$ cat src/rtl/spi_flash_reader_pkg.sv
// Shared definitions for the SPI flash read engine: opcode, frame sizes,
// FSM state encoding and the command/address frame builder.
package spi_flash_reader_pkg;

   localparam logic [7:0] CMD_READ_DEF = 8'h03;
   localparam int         SPI_BITS_TX  = 32;
   localparam int         SPI_BITS_RX  = 8;
   localparam int         SPI_BITS_ALL = SPI_BITS_TX + SPI_BITS_RX;

   typedef enum logic [2:0] {
      ST_IDLE     = 3'd0,
      ST_CS_SETUP = 3'd1,
      ST_SEND     = 3'd2,
      ST_RECV     = 3'd3,
      ST_CS_HOLD  = 3'd4
   } state_e;

   function automatic logic [31:0] make_frame(input logic [7:0] cmd, input logic [23:0] addr);
      return {cmd, addr};
   endfunction

endpackage

$ cat src/rtl/spi_flash_reader_sck_div.sv
// SCK half-period divider: one tick every CLK_DIV cycles while enabled,
// alternating rise/fall ticks; counter and phase are cleared while idle.
module spi_flash_reader_sck_div #(
   parameter int CLK_DIV = 2
) (
   input  logic clk,
   input  logic rst,
   input  logic en_i,
   output logic rise_tick_o,
   output logic fall_tick_o
);
   localparam int            CW   = $clog2(CLK_DIV) + 1;
   localparam logic [CW-1:0] LAST = CW'(CLK_DIV - 1);

   logic [CW-1:0] cnt_q, cnt_d;
   logic          hi_q, hi_d;
   logic          tick_s;

   // Half-period counter and SCK phase next-state
   always_comb begin
      tick_s = en_i && (cnt_q == LAST);
      cnt_d  = cnt_q;
      hi_d   = hi_q;
      if (!en_i) begin
         cnt_d = '0;
         hi_d  = 1'b0;
      end else if (tick_s) begin
         cnt_d = '0;
         hi_d  = ~hi_q;
      end else begin
         cnt_d = cnt_q + CW'(1);
      end
   end

   // Divider registers
   always_ff @(posedge clk) begin
      if (rst) begin
         cnt_q <= '0;
         hi_q  <= 1'b0;
      end else begin
         cnt_q <= cnt_d;
         hi_q  <= hi_d;
      end
   end

   assign rise_tick_o = tick_s & ~hi_q;
   assign fall_tick_o = tick_s & hi_q;

endmodule

$ cat src/rtl/spi_flash_reader.sv
// SPI-flash read engine: on a trigger edge sends READ + 24-bit address in mode 0,
// shifts back one data byte and exposes it with a busy flag for CPU polling.
module spi_flash_reader
   import spi_flash_reader_pkg::*;
#(
   parameter int         CLK_DIV  = 2,
   parameter logic [7:0] CMD_READ = CMD_READ_DEF
) (
   input  logic        clk,
   input  logic        rst,
   input  logic [23:0] spi_addr,
   input  logic        spi_trigger,
   output logic [7:0]  spi_data_out,
   output logic        spi_busy,
   output logic        flash_cs_n,
   output logic        flash_sck,
   output logic        flash_mosi,
   input  logic        flash_miso
);
   localparam logic [5:0] LAST_TX  = 6'(SPI_BITS_TX - 1);
   localparam logic [5:0] LAST_BIT = 6'(SPI_BITS_ALL - 1);

   state_e      state_q, state_d;
   logic        trig_q;
   logic [31:0] shift_q, shift_d;
   logic [7:0]  rx_q, rx_d;
   logic [7:0]  data_q, data_d;
   logic [5:0]  bit_q, bit_d;
   logic        cs_n_q, cs_n_d;
   logic        sck_q, sck_d;
   logic        mosi_q, mosi_d;
   logic        busy_q, busy_d;
   logic        start_s, rise_s, fall_s, div_en_s;

   assign start_s  = spi_trigger & ~trig_q & (state_q == ST_IDLE);
   assign div_en_s = (state_q != ST_IDLE);

   spi_flash_reader_sck_div #(.CLK_DIV(CLK_DIV)) u_sck_div (
      .clk         (clk),
      .rst         (rst),
      .en_i        (div_en_s),
      .rise_tick_o (rise_s),
      .fall_tick_o (fall_s)
   );

   // State, datapath and output registers
   always_ff @(posedge clk) begin
      if (rst) begin
         state_q <= ST_IDLE;
         trig_q  <= 1'b1;
         shift_q <= 32'h0000_0000;
         rx_q    <= 8'h00;
         data_q  <= 8'h00;
         bit_q   <= 6'd0;
         cs_n_q  <= 1'b1;
         sck_q   <= 1'b0;
         mosi_q  <= 1'b0;
         busy_q  <= 1'b0;
      end else begin
         state_q <= state_d;
         trig_q  <= spi_trigger;
         shift_q <= shift_d;
         rx_q    <= rx_d;
         data_q  <= data_d;
         bit_q   <= bit_d;
         cs_n_q  <= cs_n_d;
         sck_q   <= sck_d;
         mosi_q  <= mosi_d;
         busy_q  <= busy_d;
      end
   end

   // Next-state logic; CS_HOLD is the extra high-phase half after the last bit
   always_comb begin
      state_d = state_q;
      case (state_q)
         ST_IDLE:     if (start_s) state_d = ST_CS_SETUP; else state_d = ST_IDLE;
         ST_CS_SETUP: if (rise_s) state_d = ST_SEND; else state_d = ST_CS_SETUP;
         ST_SEND:     if (fall_s && bit_q == LAST_TX) state_d = ST_RECV; else state_d = ST_SEND;
         ST_RECV:     if (rise_s && bit_q == LAST_BIT) state_d = ST_CS_HOLD; else state_d = ST_RECV;
         ST_CS_HOLD:  if (fall_s) state_d = ST_IDLE; else state_d = ST_CS_HOLD;
         default:     state_d = ST_IDLE;
      endcase
   end

   // Output and datapath next values; bit_q tracks the bit whose SCK high is current
   always_comb begin
      shift_d = shift_q;
      rx_d    = rx_q;
      data_d  = data_q;
      bit_d   = bit_q;
      cs_n_d  = cs_n_q;
      sck_d   = sck_q;
      mosi_d  = mosi_q;
      busy_d  = busy_q;
      case (state_q)
         ST_IDLE: begin
            if (start_s) begin
               shift_d = make_frame(CMD_READ, spi_addr);
               mosi_d  = CMD_READ[7];
               rx_d    = 8'h00;
               bit_d   = 6'd0;
               cs_n_d  = 1'b0;
               busy_d  = 1'b1;
            end else begin
               sck_d = 1'b0;
            end
         end
         ST_CS_SETUP: begin
            if (rise_s) sck_d = 1'b1; else sck_d = 1'b0;
         end
         ST_SEND: begin
            if (rise_s) begin
               sck_d = 1'b1;
               bit_d = bit_q + 6'd1;
            end else if (fall_s) begin
               sck_d   = 1'b0;
               shift_d = {shift_q[30:0], 1'b0};
               mosi_d  = shift_q[30];
            end else begin
               sck_d = sck_q;
            end
         end
         ST_RECV: begin
            if (rise_s && bit_q != LAST_BIT) begin
               sck_d = 1'b1;
               bit_d = bit_q + 6'd1;
               rx_d  = {rx_q[6:0], flash_miso};
            end else if (fall_s) begin
               sck_d = 1'b0;
            end else begin
               sck_d = sck_q;
            end
         end
         ST_CS_HOLD: begin
            if (fall_s) begin
               cs_n_d = 1'b1;
               busy_d = 1'b0;
               data_d = rx_q;
            end else begin
               sck_d = 1'b0;
            end
         end
         default: begin
            cs_n_d = 1'b1;
            sck_d  = 1'b0;
            busy_d = 1'b0;
         end
      endcase
   end

   assign spi_data_out = data_q;
   assign spi_busy     = busy_q;
   assign flash_cs_n   = cs_n_q;
   assign flash_sck    = sck_q;
   assign flash_mosi   = mosi_q;

endmodule

$ cat config.mk
export PLATFORM = asap7
export DESIGN_NAME = spi_flash_reader
export DESIGN_NICKNAME = d
export VERILOG_FILES = /design/src/rtl/spi_flash_reader_pkg.sv /design/src/rtl/spi_flash_reader_sck_div.sv /design/src/rtl/spi_flash_reader.sv
export SDC_FILE = /design/constraint.sdc
export NUM_CORES = 1
export LEC_CHECK = 0
export BUFFER_PORTS_ARGS = -buffer_cell BUFx3_ASAP7_75t_R
export CORE_ASPECT_RATIO = 2
export CORE_UTILIZATION = 50
export CORNER = TC
export DETAILED_ROUTE_END_ITERATION = 12
export PLACE_DENSITY = 0.74
export SLEW_MARGIN = 20
export SYNTH_ARGS = -nofsm -noshare
export SYNTH_HDL_FRONTEND = slang
export SYNTH_SLANG_ARGS = --single-unit
$ cat constraint.sdc
# times in ps, capacitances in fF
create_clock -name clk -period 380 [get_ports clk]
set_input_delay 19 -clock clk [delete_from_list [all_inputs] [get_ports clk]]
set_output_delay 19 -clock clk [all_outputs]
set_load 1 [all_outputs]
; ---- Yosys cells after proc, flatten, opt, wreduce, memory -nomap -nowiden
; Cells that the tools add are included.
[op_classes]
add_sub_neg = 2
multipliers = 0
div = 0
order_cmp = 0
n_eq_ne = 16
shift = 0
n_mux = 33
bitwise = 8
reduce_logical = 18
[op_table]
columns = cell, count
row1 = $mux W31, 3
row2 = $pmux W31 S2, 1
row3 = $mux W6, 3
row4 = $pmux W6 S3, 1
row5 = $mux W8, 2
row6 = $ne A2 B2 Y1 const B, 8
row7 = $pmux W8 S2, 1
row8 = $pmux W3 S5, 1
row9 = $mux W1, 14
row10 = $reduce_and A4 Y1, 2
row11 = $add A6 B1 Y6 const B, 1
row12 = $eq A3 B2 Y1 const B, 2
row13 = $eq A6 B5 Y1 const B, 1
row14 = $eq A6 B6 Y1 const B, 1
row15 = $mux W3, 2
row16 = $ne A6 B6 Y1 const B, 1
row17 = $pmux W1 S3, 2
row18 = $reduce_and A3 Y1, 2
row19 = $reduce_bool A3 Y1, 2
row20 = $reduce_or A3 Y1, 2
row21 = $pmux W1 S5, 1
row22 = $and A1 B1 Y1, 4
row23 = $logic_and A1 B1 Y1, 4
row24 = $not A1 Y1, 4
row25 = other kinds (10), 12
[word_totals]
ff_bits = 64
latchBits = 0
ram_bits = 0
rom_bits = 0
inputBits = 28
output_inout_bits = 12
word_cells = 89
mem_count = 0

; ---- Logic depth before layout (Yosys ltp)
; Gate-level depths: netlist of the first run.
[depth]
ltp_word = 6
mapped_depth = 8
ltp_nobuf = 5

; ---- Hierarchy
; Synthesis of the first run repeated with hierarchy kept, for this count alone.
[hier_totals]
cells_unflattened = 314
area_unflattened_um2 = 44.804
[modules_own_cells]
columns = mod, n_inst, cells_per_inst, area_each_um2, seq_area_each_um2
row1 = spi_flash_reader, 1, 300, 42.909, 17.788
row2 = spi_flash_reader_sck_div, 1, 14, 1.895, 0.875

; ---- Worst setup path before layout of the first run
; Ideal clock, no wire load.
[synth_path]
path_kind = register -> register
startpoint = reg bit_q[4]
endpoint = reg bit_q[4]
arrival_time_ps = 254.1
required_ps = 358.5
path_slack_ps = 104.4
stages_incl_launch_ff = 7
n_path_buf = 1
synth_period_minus_slack_ps = 275.6
path_cell_list = DFFHQNx1 NAND2x1 OR5x1 AO33x2 BUFx6f OA211x2 OAI22x1
[synth_between]
elab_chain_len = 4
[synth_lines]
columns = item, line_no
row1 = from (decl), spi_flash_reader.sv:28  ; logic [5:0] bit_q, bit_d;
row2 = from (signal assigned), spi_flash_reader.sv:65  ; bit_q <= bit_d;
row3 = branches (longest 4 deep; another with $add A6 B1 Y6), n/a
; Several ways; the timed one is not identified. The select of a mux whose other input is x is not followed.
; A chain may end at the register's enable or synchronous reset.

; ---- Worst setup path after layout of the first run
[layout_path]
startpoint = reg state_q[2]
endpoint = reg shift_q[28]
[layout_between]
elab_chain_len = 5
[layout_lines]
columns = item, line_no
row1 = from (decl), spi_flash_reader.sv:23  ; state_e state_q, state_d;
row2 = from (signal assigned), spi_flash_reader.sv:60  ; state_q <= state_d;
row3 = $reduce_bool A3 Y1, spi_flash_reader.sv:36  ; assign div_en_s = (state_q != ST_IDLE);
row4 = $logic_and A1 B1 Y1, spi_flash_reader_sck_div.sv:21  ; tick_s = en_i && (cnt_q == LAST);
row5 = "$and A1 B1 Y1, on equally long branches", "spi_flash_reader_sck_div.sv:47, spi_flash_reader_sck_div.sv:46"
row6 = $ne A2 B2 Y1 (no source line), n/a
row7 = $reduce_and A4 Y1 (no source line), n/a
row8 = to (signal assigned), spi_flash_reader.sv:62  ; shift_q <= shift_d;
row9 = to (decl), spi_flash_reader.sv:25  ; logic [31:0] shift_q, shift_d;
; Several ways; a longest one is shown, not always the timed one.

==> results of run 1 <==
[cell type report]
class	instances	area, sq um
fill	441	33.74
multi-input combinational	201	23.04
sequential	64	18.66
timing repair buffer	77	6.444
tap	98	2.858
clock buffer	13	2.027
inverter	34	1.516
clock inverter	3	0.3062
[worst paths after layout]
kind | from | to | slack (ps) | depth (start not counted)
max reg2reg | state_q[2]$_SDFF_PP0_ | shift_q[28]$_SDFFE_PP0P_ | 73 | 7
min | flash_miso | rx_q[0]$_SDFFE_PP0P_ | 6 | 5
max | state_q[2]$_SDFF_PP0_ | shift_q[28]$_SDFFE_PP0P_ | 73 | 7
min reg2reg | rx_q[7]$_SDFFE_PP0P_ | rx_q[7]$_SDFFE_PP0P_ | 56 | 1
[worst register-to-register path, delay by kind of cell, from the launching register on]
family,cells,stage delay (ps)
AND/OR/NAND/NOR,2,73
flip-flops,1,79
AO/OA/AOI/OAI,2,62
buffers and inverters,3,81
[registers in the layout, summed over array words and instances (netlist names)]
signal / cells
u_sck_div.hi_q: 1
spi_busy: 1
trig_q: 1
bit_q: 6
u_sck_div.cnt_q: 2
state_q: 3
flash_mosi: 1
flash_cs_n: 1
flash_sck: 1
spi_data_out: 8
shift_q: 31
rx_q: 8
[cells in the mapped netlist (all sizes together), types with 4 or more instances]
library cell and n:
AOI21 4, OR2 7, NAND2 37, INV 34, OR4 5, OAI22 12
BUF 26, OA21 16, AND2 9, OA211 37, AO21 5, AOI211 25
AND3 13, DFFHQN 64, NOR2 5, AND4 4, OR3 6
[per-layer routing]
layer	track usage (%)	wire length (um)	share of wire, %	up-vias
M7	0	0	0	-
M4	2.487	52	6.6	32
M1	-	-	-	1292
M5	3.400	31	4.0	0
M3	16.69	436	56	136
M2	13.08	263	34	1670
M6	0	0	0	0
[metrics by stage]
stage / util, % / setup slack [ps] / power, mW / hold slack [ps] / instances
final: 61.92 / 72.80 / 0.4384 / 5.657 / 490
after detailed placement: 56.98 / 77.03 / 0.2532 / 40.71 / 446
after floorplan: - / 104.4 / 0.2438 / 23.59 / 325
after CTS: 61.92 / 76.45 / 0.4406 / 3.938 / 490
after global routing: 61.92 / 63.87 / 0.4484 / 3.941 / 490
after global placement: 56.98 / 79.98 / 0.2530 / 40.60 / 446
[kinds of logic (layout without fill, tap and decap cells)]
logic type / count (synthesis) / in the layout / synth area share (%)
compound gates: 106 / 106 / 30.72
buf+inv: 60 / 127 / 8.275
flops: 64 / 64 / 41.05
simple gates: 94 / 94 / 19.60
xor+xnor: 1 / 1 / 0.3528
[power by group]
group | internal, mW | switching, mW
logic | 0.0215 | 0.0196
clock network | 0.109 | 0.0798
registers | 0.205 | 0.00338
total | 0.336 | 0.103
==> results_dict.tcl, run 1 <==
set metrics [dict create \
    grt_pass1_wl_mm 1.313 \
    clockRootBuffer "BUFx4" \
    finalMaxSlewViolations 0 \
    setup_viol 0 \
    synth_ff_type "DFFHQNx1" \
    layout.nets 415 \
    hold_path_class "in -> reg" \
    power_density_mw_per_mm2 7993 \
    areaGrowthSynthToFinish_pct 20.66 \
    syn-instance-count 325 \
    crit_slowest_cell "DFFHQNx1" \
    initialDrtViolationCount 72 \
    crit_required_ps 431 \
    syn_avg_cell_area_sq_um 0.1399 \
    numCtsBuffers 9 \
    skew_ps 3.679 \
    rsz0062_at_grt "no" \
    synth_area_leader_cell "DFFHQNx1" \
    grt_max_degree 38 \
    drt-pass1-iter-count 4 \
    grt-ovfl-total 0 \
    cp_max_fo 22 \
    max-clock-path-buffers 2 \
    worstSkewPairLatency_ps 63 \
    critPathKind "reg -> reg" \
    core_region_area_sq_um 88.59 \
    synth_top_area_share_pct 41.05 \
    numPortBuffers 39 \
    synth_area_sq_um 45.46 \
    slew_headroom_pct 56.37 \
    end_kind "flop" \
    yosysWarnings 1 \
    syn_nets 353 \
    cts_hold_buf 28 \
    wirelength_um 784 \
    start_kind "flop" \
    rows 49 \
    yosysUniqueCellTypes 33 \
    total_leakage_power_nw 49.28 \
    synthArstFlopShare_pct 0 \
    dp_hpwl_um 552.8 \
    die_area_sq_um 135.4 \
    cp.arrival_ps 358 \
    h-tree-depth 3 \
    gp_congestion 0.5120 \
    finalHoldViolations 0 \
    path_cells "BUFx3 -> INVx3 -> OR3x1 -> OAI21x1 -> BUFx6f -> AND3x1 -> OA21x2" \
    initial_utilization_pct 51.32 \
    netlist_top_cells_area "DFFHQNx1 41%, AOI211x1 9.6%, OA211x2 9.5%" \
    max_cap_violations 0 \
    finalCritPeriodShare_pct 80.84 \
    cts_setup_buffers 0 \
    period_needed_ps 307.2 \
    grt_pass1_vias 3146 \
    wire_per_inst_um 1.600 \
    final_area_sq_um 54.85 \
    crit_family "buffers and inverters" \
    mostFrequentLayoutCell "DFFHQNx1" \
    ys_ff_latch 64 \
    ys_seq_area_share_pct 41.05 \
    track_usage_pct 7.369 \
    antennaDiodeCount 0 \
    layout_common_cells "64 x DFFHQNx1, 47 x BUFx3, 37 x NAND2x1, 37 x OA211x2, 33 x INVx1" \
    vias 3130 \
    tightestPinTransition_ps 139.6 \
    drcViolationCount 0 \
    crit_buf_inv 3 \
    fmax_ghz 3.255 \
    clk_pin_slew_ps 22 \
    place_area_sq_um 50.48 \
    io-pin-count 40 \
    die_x_um 8.742 \
    cts.sinks 64 \
    slowest_delay_ps 79 \
    ir_drop_uv 2655 \
    drtAntennaViolNets 0 \
    cts_tree "built" \
    finalSetupTns_ps 0 \
    cts_resized 0 \
    run_status "complete, no violations" \
    die_height_um 15.48 \
    vias_per_cell 6.388 \
    drive_gt1_share_pct 43.37 \
]
Power figures use the tool's default switching activity.
==> run 2: changes to the inputs <==
ABC_AREA = 1   (was not set)
PLACE_DENSITY = 0.76   (was 0.74)
clock period = 280 ps   (was 380 ps; I/O delays follow)
==> run 2 against run 1 <==
  * Register-to-register slack worse by 71 ps
  * Non-clock buffer count is 32 higher
  * Maximum frequency up 10%
  * Largest cell class unchanged
  * Sequential power grew 39%
  * Critical path depth increased by 2
  * Hold slack worse by 2.3 ps
  * Synthesized cell count up 17%
  * Highest routed layer unchanged
  * Die area is 6.8% higher
  * Combinational power rose by 110%
  * Clock skew about the same
  * Synthesized area grew 8.3%
==> results_dict.tcl, run 2 <==
set metrics [dict create \
    run_status "complete, no violations" \
    max-clock-path-buffers 2 \
    cp_max_fo 6 \
    syn-instance-count 381 \
    largest_register_ffs 31 \
    start_kind "flop" \
    finalSetupTns_ps 0 \
    wire_per_inst_um 1.465 \
    registers.top_by_ff_count "shift_q" \
    die_x_um 9.017 \
    fillerInstances 507 \
    cts_tree "built" \
    yosysUniqueCellTypes 27 \
    yosysWarnings 1 \
    synth_ff_type "DFFHQNx1" \
    power_density_mw_per_mm2 9497 \
    synth_area_sq_um 49.25 \
    core_region_area_sq_um 95.92 \
    drcViolationCount 0 \
    gp_congestion 0.5185 \
    crit_required_ps 330 \
    numPortBuffers 39 \
    layout.nets 508 \
    p_seq_share_pct 49.0 \
    vias_per_cell 5.761 \
    worstSkewPairLatency_ps 62 \
    synth_area_leader_cell "DFFHQNx1" \
    areaGrowthSynthToFinish_pct 27.27 \
    grt-ovfl-total 0 \
    grt_max_degree 31 \
    max_cap_violations 0 \
    die_area_sq_um 144.6 \
    tightestPinTransition_ps 107.1 \
    power.internal_mw 0.4349 \
    rows 51 \
    place_ws_ps -2.022 \
    final.setup.worst_slack_ps 1.339 \
    syn_nets 409 \
    vias 3382 \
    fmax_ghz 3.589 \
    drive_gt1_share_pct 37.11 \
    synthArstFlopShare_pct 0 \
    synth_commonest_cells "64 x DFFHQNx1, 50 x AOI21x1, 46 x NOR2x1" \
    hold_path_class "in -> reg" \
    critPathKind "reg -> reg" \
    finalMaxSlewViolations 0 \
    netlist_top_cells_area "DFFHQNx1 38%, AOI21x1 12%, OAI21x1 10%" \
    total_leakage_power_nw 59.99 \
    syn_avg_cell_area_sq_um 0.1293 \
    grt_pass1_wl_mm 1.460 \
    wirelength_um 860 \
    synth_top_area_share_pct 37.89 \
    skew_ps 3.659 \
    swShare_pct 26.93 \
    io-pin-count 40 \
    ir_drop_uv 2881 \
    drt-pass1-iter-count 3 \
    h-tree-depth 3 \
    post-synth-top-count-cell "DFFHQNx1" \
    finalCritPeriodShare_pct 99.52 \
    ys_seq_area_share_pct 37.89 \
    initialDrtViolationCount 39 \
    mostFrequentLayoutCell "BUFx3" \
    p_sw_mw 0.1603 \
    period_needed_ps 278.7 \
    finalHoldViolations 0 \
    cts.sinks 64 \
    cp.arrival_ps 329 \
    final_area_sq_um 62.68 \
    die_height_um 16.03 \
    numCtsBuffers 9 \
    combinationalPowerShare_pct 14.7 \
    track_usage_pct 7.857 \
    drtAntennaViolNets 0 \
    clockRootBuffer "BUFx4" \
    antennaDiodeCount 0 \
    ys_ff_latch 64 \
    layout_common_cells "67 x BUFx3, 61 x DFFHQNx1, 50 x AOI21x1, 45 x NOR2x1, 44 x OAI21x1" \
    slew_headroom_pct 66.52 \
    rsz0062_at_grt "yes" \
    dp_hpwl_um 653 \
    end_kind "flop" \
    grt_pass1_vias 3524 \
    clk_pin_slew_ps 23 \
    clkPwrFrac_pct 36.3 \
    setup_viol 0 \
    place_area_sq_um 57.18 \
    initial_utilization_pct 51.34 \
]
==> run 2: cell count changes in the layout (fill, tap and decap cells not counted), sizes merged, moves of 12 or more <==
cell / before / now
AOI211: 25 / 0
BUF: 90 / 120
NOR2: 5 / 51
OAI22: 12 / 0
OAI21: 1 / 44
AO21: 5 / 37
NAND2: 37 / 20
AOI21: 4 / 50
INV: 37 / 50
OA211: 37 / 0
==> run 2: path summary, 6_finish.rpt <==
| kind | startpoint | end | slack (ps) | depth (start not counted) |
|---|---|---|---|---|
| hold / removal | rst | shift_q[23]$_SDFFE_PP0P_ | 3 | 4 |
| hold reg to reg | shift_q[7]$_SDFFE_PP0P_ | shift_q[7]$_SDFFE_PP0P_ | 54 | 1 |
| setup reg to reg | state_q[1]$_SDFF_PP0_ | bit_q[1]$_SDFFE_PP0P_ | 1 | 9 |
| setup / recovery | state_q[1]$_SDFF_PP0_ | bit_q[1]$_SDFFE_PP0P_ | 1 | 9 |
==> run 2: cell families (layout without fill, tap and decap cells) <==
group / Yosys count / count (layout) / share of synthesized area, %
AO/OA/AOI/OAI: 148 / 148 / 32.36
buffers and inverters: 66 / 170 / 8.763
flip-flops: 64 / 64 / 37.89
AND/OR/NAND/NOR: 103 / 103 / 20.99
==> run 2: critical path, stage by stage (launching register included) <==
cell and delay [ps]:
DFFHQNx2 72, BUFx6f 27, NAND3x2 20, BUFx6f 25, NAND3x2 12, OAI21x1 24, BUFx3 26, NAND3x2 19
AND2x4 28, NOR2x2 9
==> run 2: power by group through the flow <==
stage / Combinational (mW) / Sequential, mW / Clock (mW)
floorplan: 0.0573 / 0.302 / 0
global placement: 0.0754 / 0.303 / 0
detailed placement: 0.0762 / 0.303 / 0
CTS: 0.0833 / 0.291 / 0.220
global route: 0.0918 / 0.292 / 0.228
finish: 0.0877 / 0.291 / 0.216
==> run 2: cell type report <==
class,count,area (sq um),share of cell area [%]
multi-input cells,251,26.71,42.61
flip-flops and latches,64,18.71,29.84
repair buffers,109,10.15,16.19
well taps,102,2.974,4.745
inverters,44,2.158,3.443
clock buffers,11,1.473,2.349
clock inverters,5,0.4374,0.6978
repair inverters,1,0.07290,0.1163
==> run 2: routing by layer <==
| metal | GRT usage [%] | wire, um | vias to the layer above |
|---|---|---|---|
| M7 | 0 | 0 | - |
| M6 | 0 | 0 | 0 |
| M5 | 3.146 | 31 | 0 |
| M4 | 2.349 | 44 | 27 |
| M3 | 17.76 | 489 | 98 |
| M2 | 14.56 | 294 | 1811 |
| M1 | - | - | 1446 |
==> run 2: repair_timing <==
action / 4_1_cts / 5_1_grt
setup buffers: 0 / 8
cloned: 0 / 1
setup endpoints to repair: 8 / 36
resized for setup: 0 / 12
hold buffers: 28 / 0
hold endpoints to repair: 26 / 0
pin swaps: 0 / 4
==> run 2: metrics by stage <==
stage	power [mW]	instances	hold slack (ps)	util, %
floorplan	0.3593	381	23.47	-
global placement	0.3780	534	39.98	59.61
detailed placement	0.3790	534	40.59	59.61
CTS	0.5947	578	2.258	63.73
global route	0.6115	587	2.919	65.34
finish	0.5953	587	3.391	65.34
==> run 3: changes to the inputs <==
PLACE_DENSITY = 0.81   (was 0.76)
SLEW_MARGIN = 25   (was 20)
clock period = 340 ps   (was 280 ps; I/O delays follow)
==> run 3 against run 2 <==
  * First-iteration DRC count down 36%
  * Wire length down 7.0%
  * Sequential power down 18%
  * Sequential share of layout area up 1.6 points
  * Die area unchanged
  * Sequential cell count unchanged
  * Maximum frequency down 11%
  * Largest cell class unchanged
  * Largest power group unchanged
  * Highest routed layer unchanged
==> results_dict.tcl, run 3 (synthesis results as in run 2) <==
set metrics [dict create \
    run_status "complete, no violations" \
    max_cap_violations 0 \
    power_density_mw_per_mm2 9079 \
    final_area_sq_um 59.37 \
    cts_setup_buffers 0 \
    drtAntennaViolNets 0 \
    die_x_um 9.017 \
    tightestPinTransition_ps 106.5 \
    crit_family "simple AND/OR/NAND/NOR gates" \
    place_area_sq_um 54.56 \
    die_height_um 16.03 \
    clockRootBuffer "BUFx4" \
    cts_tree "built" \
    mostFrequentLayoutCell "DFFHQNx1" \
    die_area_sq_um 144.6 \
    skew_ps 4.058 \
    fillerInstances 500 \
    critPathKind "reg -> reg" \
    gp_congestion 0.5221 \
    drcViolationCount 0 \
    cp_max_fo 28 \
    start_kind "flop" \
    reg2reg_from "state_q[2]$_SDFF_PP0_" \
    areaGrowthSynthToFinish_pct 20.55 \
    drt-pass1-iter-count 3 \
    grt-ovfl-total 0 \
    grt_pass1_vias 3326 \
    worst_hold_path.num_cells 5 \
    reg2regPathDepth 9 \
    finalHoldViolations 0 \
    registers.top_by_ff_count "shift_q" \
    cp.arrival_ps 363 \
    crit_start "state_q[2]$_SDFF_PP0_" \
    hold_path_class "in -> reg" \
    slowest_delay_ps 81 \
    wire_per_inst_um 1.441 \
    rows 51 \
    crit_slowest_cell "DFFHQNx1" \
    grt_pass1_wl_mm 1.387 \
    clk_pin_slew_ps 23 \
    fmax_ghz 3.192 \
    io-pin-count 40 \
    layout.nets 476 \
    finalSetupTns_ps 0 \
    layout_common_cells "64 x DFFHQNx1, 50 x AOI21x1, 46 x NOR2x1, 44 x OAI21x1, 43 x BUFx3" \
    track_usage_pct 7.448 \
    initialDrtViolationCount 25 \
    slew_headroom_pct 66.73 \
    period_needed_ps 313.3 \
    numCtsBuffers 9 \
    setup_viol 0 \
    numPortBuffers 39 \
    finalCritPeriodShare_pct 92.13 \
    largest_register_ffs 31 \
    path_depth 9 \
    rsz0062_at_grt "no" \
    vias_per_cell 5.838 \
    cts_resized 0 \
    antennaDiodeCount 0 \
    end_kind "flop" \
    cts_hold_buf 30 \
    ir_drop_uv 2578 \
    crit_buf_inv 4 \
    dp_hpwl_um 596.1 \
    vias 3240 \
    initial_utilization_pct 51.34 \
    worstSkewPairLatency_ps 63 \
    finalMaxSlewViolations 0 \
    wirelength_um 800 \
    total_leakage_power_nw 52.14 \
    drive_gt1_share_pct 30.91 \
    worstHoldStart "flash_miso" \
    core_region_area_sq_um 95.92 \
    h-tree-depth 3 \
    grt_max_degree 53 \
    max-clock-path-buffers 2 \
    cts.sinks 64 \
    path_cells "NAND3x2 -> INVx4 -> AND3x4 -> INVx3 -> NAND2x2 -> INVx5 -> BUFx6f -> OAI21x1 -> AOI21x1" \
    crit_required_ps 390 \
]
run 3: cell types whose count changed in the layout (fill, tap and decap cells not counted), sizes merged:
cell	delta
INV	-4
BUF	-28
run 3: report_power, final:
group | switching, mW | internal (mW)
Combinational | 0.0344 | 0.0301
Sequential | 0.00697 | 0.233
Clock | 0.0882 | 0.146
run 3: final timing paths:
path                            slack (ps)                  endpoint
worst min-delay path                     9      rx_q[0]$_SDFFE_PP0P_
worst max register to register          27  shift_q[20]$_SDFFE_PP0P_
worst max-delay path                    27  shift_q[20]$_SDFFE_PP0P_
worst min register to register          55  shift_q[14]$_SDFFE_PP0P_
run 3: final cells by class:
type,instances,area [sq um],share of cell area [%]
Tap cell,102,2.974,5.010
Clock inverter,2,0.2187,0.3684
Inverter,44,2.158,3.635
Sequential cell,64,18.66,31.43
Timing Repair Buffer,78,6.678,11.25
Multi-Input combinational cell,251,26.27,44.25
Clock buffer,14,2.406,4.052
run 3: metal layers:
metal | global-route usage [%] | share of wire [%] | wire length (um)
M2 | 13.86 | 34 | 275
M5 | 3.741 | 4.5 | 36
M3 | 16.41 | 55 | 441
M6 | 0 | 0 | 0
M7 | 0 | 0 | 0
M4 | 1.967 | 5.8 | 46
run 3: worst reg2reg max path, stage delays in order, from the launching register on:
cell	delay [ps]
DFFHQNx1	81
NAND3x2	47
INVx4	16
AND3x4	30
INVx3	15
NAND2x2	15
INVx5	27
BUFx6f	41
OAI21x1	15
AOI21x1	16
run 3: stage by stage:
| stage | hold slack, ps | setup slack [ps] | utilization [%] | instances | total power, mW |
|---|---|---|---|---|---|
| CTS | 7.637 | 28.14 | 61.89 | 555 | 0.5410 |
| finish | 9.448 | 26.74 | 61.89 | 555 | 0.5390 |
| global placement | 43.14 | 33.68 | 56.88 | 509 | 0.3074 |
| global route | 7.396 | 17.37 | 61.89 | 555 | 0.5515 |
| floorplan | 26.47 | 54.22 | - | 381 | 0.2957 |
| detailed placement | 43.85 | 26.44 | 56.88 | 509 | 0.3081 |
